### src/rtl/snake_pkg.sv
// Shared board geometry, opcode set and frame layout for the SPI command executor.
package snake_pkg;
  localparam int GRID_W    = 32;
  localparam int GRID_H    = 24;
  localparam int AW        = 10;
  localparam int LAST_ADDR = GRID_W * GRID_H - 1;

  typedef logic [3:0] cell_t;

  typedef enum logic [3:0] {
    OP_NOP        = 4'h0,
    OP_WRITE_CELL = 4'h1,
    OP_FILL_ALL   = 4'h2,
    OP_SET_SCORE  = 4'h3,
    OP_FILL_ROW   = 4'h4
  } opcode_e;

  typedef struct packed {
    logic [7:0] command;
    logic [7:0] databyte1;
    logic [7:0] databyte2;
  } frame_t;

  typedef enum logic {S_IDLE, S_FILL} state_e;
endpackage

### src/rtl/fill_seq.sv
// Write-stream generator: emits `count` consecutive RAM writes from start_addr.
// A count of 1 doubles as the single-cell write path.
module fill_seq
  import snake_pkg::*;
(
  input  logic          clk,
  input  logic          resetB,
  input  logic          start,
  input  logic [AW-1:0] start_addr,
  input  logic [AW-1:0] count,
  input  cell_t         value,
  output logic          we,
  output logic [AW-1:0] waddr,
  output logic [7:0]    wdata,
  output logic          done
);
  logic [AW-1:0] rem;

  // done marks the cycle carrying the final write of the stream
  assign done = we && (rem == '0);

  always_ff @(posedge clk or negedge resetB) begin
    if (!resetB) begin
      we    <= 1'b0;
      waddr <= '0;
      wdata <= '0;
      rem   <= '0;
    end else if (start) begin
      we    <= 1'b1;
      waddr <= start_addr;
      wdata <= {4'h0, value};
      rem   <= count - AW'(1);
    end else if (we && rem != '0) begin
      waddr <= waddr + AW'(1);
      rem   <= rem - AW'(1);
    end else begin
      we    <= 1'b0;
    end
  end
endmodule

### src/rtl/cmd_exec.sv
// Executes decoded 3-byte SPI frames against the board RAM write port and
// owns the score register; one-entry pending buffer between SPI and execution.
module cmd_exec
  import snake_pkg::*;
(
  input  logic          clk,
  input  logic          resetB,
  input  logic          spi_done,
  input  logic [7:0]    command,
  input  logic [7:0]    databyte1,
  input  logic [7:0]    databyte2,
  output logic          we,
  output logic [AW-1:0] waddr,
  output logic [7:0]    wdata,
  output logic [9:0]    score,
  output logic          busy,
  output logic          err_cmd,
  output logic          err_ovf
);
  state_e        state, state_nxt;
  frame_t        pend;
  logic          pend_valid;
  logic          consume, done;
  logic          fill_start, set_score, cmd_bad;
  logic [AW-1:0] fill_addr, fill_cnt;
  logic          x_ok, y_ok;

  // The buffer can be drained while idle or on the edge that ends a fill
  assign consume = pend_valid && (state == S_IDLE || done);
  assign x_ok    = pend.databyte1 < 8'(GRID_W);
  assign y_ok    = pend.databyte2 < 8'(GRID_H);
  assign busy    = pend_valid | (state == S_FILL) | we;

  always_ff @(posedge clk or negedge resetB) begin
    if (!resetB) state <= S_IDLE;
    else         state <= state_nxt;
  end

  always_comb begin
    state_nxt  = state;
    fill_start = 1'b0;
    fill_addr  = '0;
    fill_cnt   = '0;
    set_score  = 1'b0;
    cmd_bad    = 1'b0;
    if (state == S_FILL && done) state_nxt = S_IDLE;
    if (consume) begin
      case (pend.command[7:4])
        OP_NOP: ;
        OP_WRITE_CELL: begin
          if (x_ok && y_ok) begin
            fill_start = 1'b1;
            fill_addr  = {pend.databyte2[4:0], pend.databyte1[4:0]};
            fill_cnt   = AW'(1);
          end else cmd_bad = 1'b1;
        end
        OP_FILL_ALL: begin
          fill_start = 1'b1;
          fill_cnt   = AW'(LAST_ADDR + 1);
          state_nxt  = S_FILL;
        end
        OP_SET_SCORE: set_score = 1'b1;
        OP_FILL_ROW: begin
          if (y_ok) begin
            fill_start = 1'b1;
            fill_addr  = {pend.databyte2[4:0], 5'b0};
            fill_cnt   = AW'(GRID_W);
            state_nxt  = S_FILL;
          end else cmd_bad = 1'b1;
        end
        default: cmd_bad = 1'b1;
      endcase
    end
  end

  always_ff @(posedge clk or negedge resetB) begin
    if (!resetB) begin
      pend       <= '0;
      pend_valid <= 1'b0;
      score      <= '0;
      err_cmd    <= 1'b0;
      err_ovf    <= 1'b0;
    end else begin
      if (spi_done && (!pend_valid || consume)) begin
        pend       <= '{command: command, databyte1: databyte1, databyte2: databyte2};
        pend_valid <= 1'b1;
      end else begin
        if (spi_done) err_ovf <= 1'b1;
        if (consume)  pend_valid <= 1'b0;
      end
      if (set_score) score   <= {pend.databyte1[1:0], pend.databyte2};
      if (cmd_bad)   err_cmd <= 1'b1;
    end
  end

  fill_seq u_fill (
    .clk        (clk),
    .resetB     (resetB),
    .start      (fill_start),
    .start_addr (fill_addr),
    .count      (fill_cnt),
    .value      (pend.command[3:0]),
    .we         (we),
    .waddr      (waddr),
    .wdata      (wdata),
    .done       (done)
  );
endmodule

### config.mk
export PLATFORM = ihp-sg13g2
export DESIGN_NAME = cmd_exec
export DESIGN_NICKNAME = d
export VERILOG_FILES = /design/src/rtl/snake_pkg.sv /design/src/rtl/fill_seq.sv /design/src/rtl/cmd_exec.sv
export SDC_FILE = /design/constraint.sdc
export NUM_CORES = 1
export LEC_CHECK = 0
export ABC_AREA = 1
export BUFFER_PORTS_ARGS = -buffer_cell sg13g2_buf_2
export CAP_MARGIN = 25
export CORE_MARGIN = 24
export CORE_UTILIZATION = 40
export DETAILED_ROUTE_END_ITERATION = 6
export PLACE_DENSITY = 0.73
export SETUP_SLACK_MARGIN = 0.4
export SLEW_MARGIN = 25
export SYNTH_ARGS = -nofsm -noshare
export SYNTH_HDL_FRONTEND = slang
export SYNTH_SLANG_ARGS = --single-unit
### constraint.sdc
create_clock -name clk -period 3.6 [get_ports clk]
set_input_delay 0.18 -clock clk [delete_from_list [all_inputs] [get_ports clk]]
set_output_delay 0.18 -clock clk [all_outputs]
set_load 0.05 [all_outputs]
* Word level (Yosys, flattened, before mapping) *
Index checks and enable logic that the tools add are counted.

storage, ports and cells
  flip-flop bits (word level) = 63
  output and inout port bits = 32
  logic and storage cells = 72

operators by class
  $add $sub $neg = 3
  order comparisons = 2
  eq/ne operators = 5
  muxes and demuxes = 30
  bitwise logic cells = 4
  reduce and logical (&&, ||, !) cells = 16

operator list
  kind                                                 number
  two-way mux 10 bit                                   8
  case mux 10 bit (3 select lines)                     1
  case mux 10 bit (2 select lines)                     1
  subtractor 10 x 1 -> 10 bit (second input constant)  2
  two-way mux 1 bit                                    16
  adder 10 x 1 -> 10 bit (second input constant)       1
  logical NOT 10 bit                                   1
  nonzero test 10 bit                                  1
  == test 4 x 2 -> 1 bit (second input constant)       2
  < comparator 8 x 5 -> 1 bit (second input constant)  1
  < comparator 8 x 6 -> 1 bit (second input constant)  1
  logical AND 1 bit                                    6
  two-way mux 6 bit                                    1
  case mux 1 bit (3 select lines)                      2
  == test 4 x 1 -> 1 bit (second input constant)       1
  == test 4 x 3 -> 1 bit (second input constant)       1
  logical NOT 4 bit                                    1
  nonzero test 2 bit                                   2
  OR reduction 3 bit                                   1
  logical OR 1 bit                                     2
  != test 2 bit (second input constant)                1
  NOT 1 bit                                            2
  bitwise OR 1 bit                                     2
  case mux 1 bit (2 select lines)                      1
  other kinds (2)                                      2

* Longest topological paths before layout *
  depth in word-level cells = 8
  depth in mapped cells = 15
  gate-level depth less buffers = 15

* By module *
From an unflattened synthesis, not the netlist that was laid out.

unflattened totals
  cell total of the unflattened synthesis = 340
  area total of the unflattened synthesis = 5687.9 um^2

by module, submodules not included
  module    times used  cells each  area each (um^2)  seq. area each (um^2)
  cmd_exec  1           169         3135.3            1861.6
  fill_seq  1           171         2552.6            1224.7

* Least setup slack after synthesis *
No wires, ideal clock.

  path kind = register to register
  start = register u_fill.we
  end = register u_fill.rem[8]
  library setup time = 121 ps
  arrival = 1417 ps
  required time = 3479 ps
  setup slack = 2062 ps
  stages on the path, launching flop included = 10
  path buffers = 0
  clock period less this slack = 1538 ps
  path through = dfrbpq_1 nand3_1 a21oi_2 o21ai_1 nand3_1 nand3_1 nor3_2 nand3_1 and2_1 a21oi_2

between the ends
  word-level cells in the longest chain between the ends = 6

RTL lines
  item                         line            text
  start: declaration           fill_seq.sv:12  output logic we,
  start signal: assignment     fill_seq.sv:24  we <= 1'b0;
  start signal: assignment     fill_seq.sv:29  we <= 1'b1;
  start signal: assignment     fill_seq.sv:37  we <= 1'b0;
  logical AND 1 bit            fill_seq.sv:20  assign done = we && (rem == '0);
  logical OR 1 bit             cmd_exec.sv:29  assign consume = pend_valid && (state == S_IDLE || done);
  logical AND 1 bit            cmd_exec.sv:29
  two-way mux 10 bit           cmd_exec.sv:47  if (consume) begin
  subtractor 10 x 1 -> 10 bit  fill_seq.sv:32  rem <= count - AW'(1);
  two-way mux 10 bit           fill_seq.sv:28  end else if (start) begin
  end signal: assignment       fill_seq.sv:32
  end signal: assignment       fill_seq.sv:35  rem <= rem - AW'(1);
  end: declaration             fill_seq.sv:17  logic [AW-1:0] rem;

Several ways; a longest one is shown, not always the timed one.
A chain may end at the register's enable or synchronous reset.

* Final worst setup path *
  start = register u_fill.rem[8]
  end = register u_fill.rem[8]

between the ends
  word-level cells in the longest chain between the ends = 7

RTL lines
  item                         line
  logical NOT 10 bit           fill_seq.sv:20
  logical AND 1 bit            fill_seq.sv:20
  logical OR 1 bit             cmd_exec.sv:29
  logical AND 1 bit            cmd_exec.sv:29
  two-way mux 10 bit           cmd_exec.sv:47
  subtractor 10 x 1 -> 10 bit  fill_seq.sv:32
  two-way mux 10 bit           fill_seq.sv:28

Several ways; a longest one is shown, not always the timed one. The select of a mux whose other input is x is not followed.

==> impl_metrics.tcl <==
set metrics [dict create \
    status "finished with violations" \
    violations "fanout limit" \
    dp.cells 350 \
    die_width_um 163.1 \
    layout_common_cells "63 x dfrbpq_1, 54 x buf_2, 30 x nand2_1" \
    worstSetupStartpointType "register" \
    synth.area.top_cells "dfrbpq_1 58%, mux2_1 9.2%, nand2_1 4.1%" \
    final_area_sq_um 6243 \
    cts_hold_buf 0 \
    fillerInstances 716 \
    synth_comb_area_leader "simple AND/OR/NAND/NOR gates" \
    ant_nets 0 \
    synth_warnings 1 \
    ir_drop_uv 4810 \
    tns_ps 0 \
    core_region_area_sq_um 12580 \
    gp_congestion 0.5153 \
    period_minus_slack_ps 1863 \
    holdCritPathClass "in -> reg" \
    slew_violations 0 \
    final-instance-count-excl-fill 368 \
    slew_headroom_pct 88.61 \
    clockPowerShare_pct 18.3 \
    grt_pass1_wl_um 15600 \
    rsz0062_at_grt "no" \
    rows 29 \
    via_per_inst 5.853 \
    wirelength_um 9823 \
    drt_first_pass_iters 3 \
    gr-usage-all-layers_pct 5.309 \
    powerDensity_nw_per_um2 454.6 \
    start_util_pct 42.13 \
    grt_max_degree 17 \
    drt-initial-drc-count 137 \
    worstSkewPairLatency_ps 330 \
    wl_per_cell_um 26.69 \
    cts_resized 0 \
    cp-end-kind "register" \
    syn2layout_area_growth_pct 17.84 \
    p_seq_share_pct 51.9 \
    root_buffer "buf_4" \
    tightest_slew_ps 285.5 \
    final_util_pct 49.65 \
    htreeDepth 4 \
    cts_tree "done" \
    whs_ps 27.59 \
    p_leak_uw 0.4356 \
    switchingPower_uw 839.4 \
    synth_xor_area_share_pct 2.466 \
    port_buffers 54 \
    dieArea_sq_um 26600 \
    skew_ps 4.574 \
    synth-main-ff-cell "dfrbpq_1" \
    final_nets 396 \
    dpl.hpwl_um 7783 \
    synth_simple_gate_area_share_pct 15.99 \
    post_dp_cell_area_sq_um 5846 \
    setup_violations 0 \
    clock_path_buffers 2 \
    cts_setup_buffers 0 \
    final_common_cell "dfrbpq_1" \
    synth.distinct_cells 29 \
    p_int_uw 1999 \
    swShare_pct 29.57 \
    critPathRequiredTime_ps 3810 \
    critPathKind "reg -> reg" \
    synthCells 288 \
    synthesis.area_sq_um 5298 \
    postSynthAreaPerCell_sq_um 18.40 \
    synth_top_area_cell "dfrbpq_1" \
    clock-sinks 63 \
    n_tap_cell 0 \
    ys_seq_area_share_pct 58.26 \
    drv_fanout 1 \
    muxShareOfSynthArea_pct 9.247 \
    num_antenna_cells 0 \
    drive_above_1_share_pct 25.00 \
    p_comb_share_pct 29.8 \
    ys_ff_latch 63 \
    antenna_found_initial 0 \
    drc 0 \
    hold_viol 0 \
    grt_overflow 0 \
    die_height_um 163.1 \
    fin_crit_sh_pct 51.75 \
    cts_inserted_buffers 17 \
    cp_data_arrival_time_ps 2070 \
    synth_top_area_share_pct 58.26 \
    crit_fanout 8 \
    grt_pass1_vias 2371 \
    cap_violations 0 \
    max_freq_ghz 0.5368 \
    synth_compound_area_share_pct 8.726 \
    num_io_pins 59 \
    vias 2154 \
    clk_pin_slew_ps 30 \
]
layer usage:
| layer | up-vias | GRT usage (%) | routed length [um] |
|---|---|---|---|
| Metal1 | 1164 | - | - |
| Metal2 | 973 | 13.34 | 5484 |
| Metal5 | - | 0 | 0 |
| Metal4 | 0 | 0 | 76 |
| Metal3 | 17 | 8.439 | 4263 |
power groups by stage:
stage / sequential [uW] / combinational [uW] / clock (uW)
3_3_place_gp: 1480 / 833 / 0
2_1_floorplan: 1650 / 430 / 0
6_report: 1470 / 846 / 520
5_1_grt: 1500 / 932 / 560
3_5_place_dp: 1480 / 848 / 0
4_1_cts: 1480 / 855 / 529
cell type report:
cell class | count | area (sq um) | area share, %
clock buffers | 17 | 391.9 | 6.277
clock inverters | 1 | 5.443 | 0.08718
inverters | 30 | 179.6 | 2.877
multi-input cells | 181 | 1931 | 30.92
flip-flops and latches | 63 | 3086 | 49.43
tie cells | 4 | 29.03 | 0.4650
repair buffers | 72 | 620.5 | 9.939
worst max-delay path, cell delays in order (launching register included):
cell	delay, ps
dfrbpq_1	200
nor2_2	70
nand2_2	50
nor2b_2	60
nand3_1	140
a21oi_2	170
o21ai_1	190
nand2_2	80
buf_1	190
o21ai_1	140
nor3_2	170
nand3_1	120
and2_1	110
a21oi_2	50
stage by stage:
stage               setup WS (ps)  total power (uW)
floorplan                    2062              2080
CTS                          1741              2861
global route                 1479              2994
global placement             1802              2312
detailed placement           1749              2333
finish                       1737              2839
worst paths after layout:
path	start	end	slack, ps	cells after the start
max	u_fill.rem[8]$_DFFE_PN0P_	u_fill.rem[8]$_DFFE_PN0P_	1740	13
min	databyte1[1]	pend[9]$_DFFE_PN0P_	30	3
max reg2reg	u_fill.rem[8]$_DFFE_PN0P_	u_fill.rem[8]$_DFFE_PN0P_	1740	13
min reg2reg	err_cmd$_DFFE_PN0P_	err_cmd$_DFFE_PN0P_	290	1
max in group asynchronous	resetB	u_fill.wdata[0]$_DFFE_PN0P_	2700	4
min in group asynchronous	resetB	score[2]$_DFFE_PN0P_	100	1
synth_stat cells (2+ instances only):
| cell | n |
|---|---|
| a21o_1 | 2 |
| buf_1 | 13 |
| nand3_1 | 14 |
| nand4_1 | 2 |
| inv_1 | 25 |
| a22oi_1 | 10 |
| nand3b_1 | 3 |
| and2_1 | 2 |
| nand2_2 | 4 |
| nor2_2 | 6 |
| inv_4 | 2 |
| a21oi_1 | 21 |
| nor3_2 | 2 |
| xnor2_1 | 6 |
| nor3_1 | 2 |
| dfrbpq_1 | 63 |
| nor2b_1 | 2 |
| mux2_1 | 27 |
| nor2_1 | 26 |
| nand2b_1 | 2 |
| o21ai_1 | 12 |
| xor2_1 | 3 |
| inv_2 | 3 |
| a21oi_2 | 2 |
| nand2_1 | 30 |
state kept, by name, summed over array words and instances, names as in the netlist:
register      flops
err_ovf           1
u_fill.rem       10
u_fill.we         1
pend_valid        1
u_fill.wdata      4
pend             24
score            10
u_fill.waddr     10
err_cmd           1
state             1
cell families after synthesis:
group                  count (synthesis)
flip-flops                            63
AO/OA/AOI/OAI                         47
multiplexers                          27
other                                  1
AND/OR/NAND/NOR                       98
XOR/XNOR                               9
buffers and inverters                 43
No activity file was read; power rests on OpenSTA's default activity.
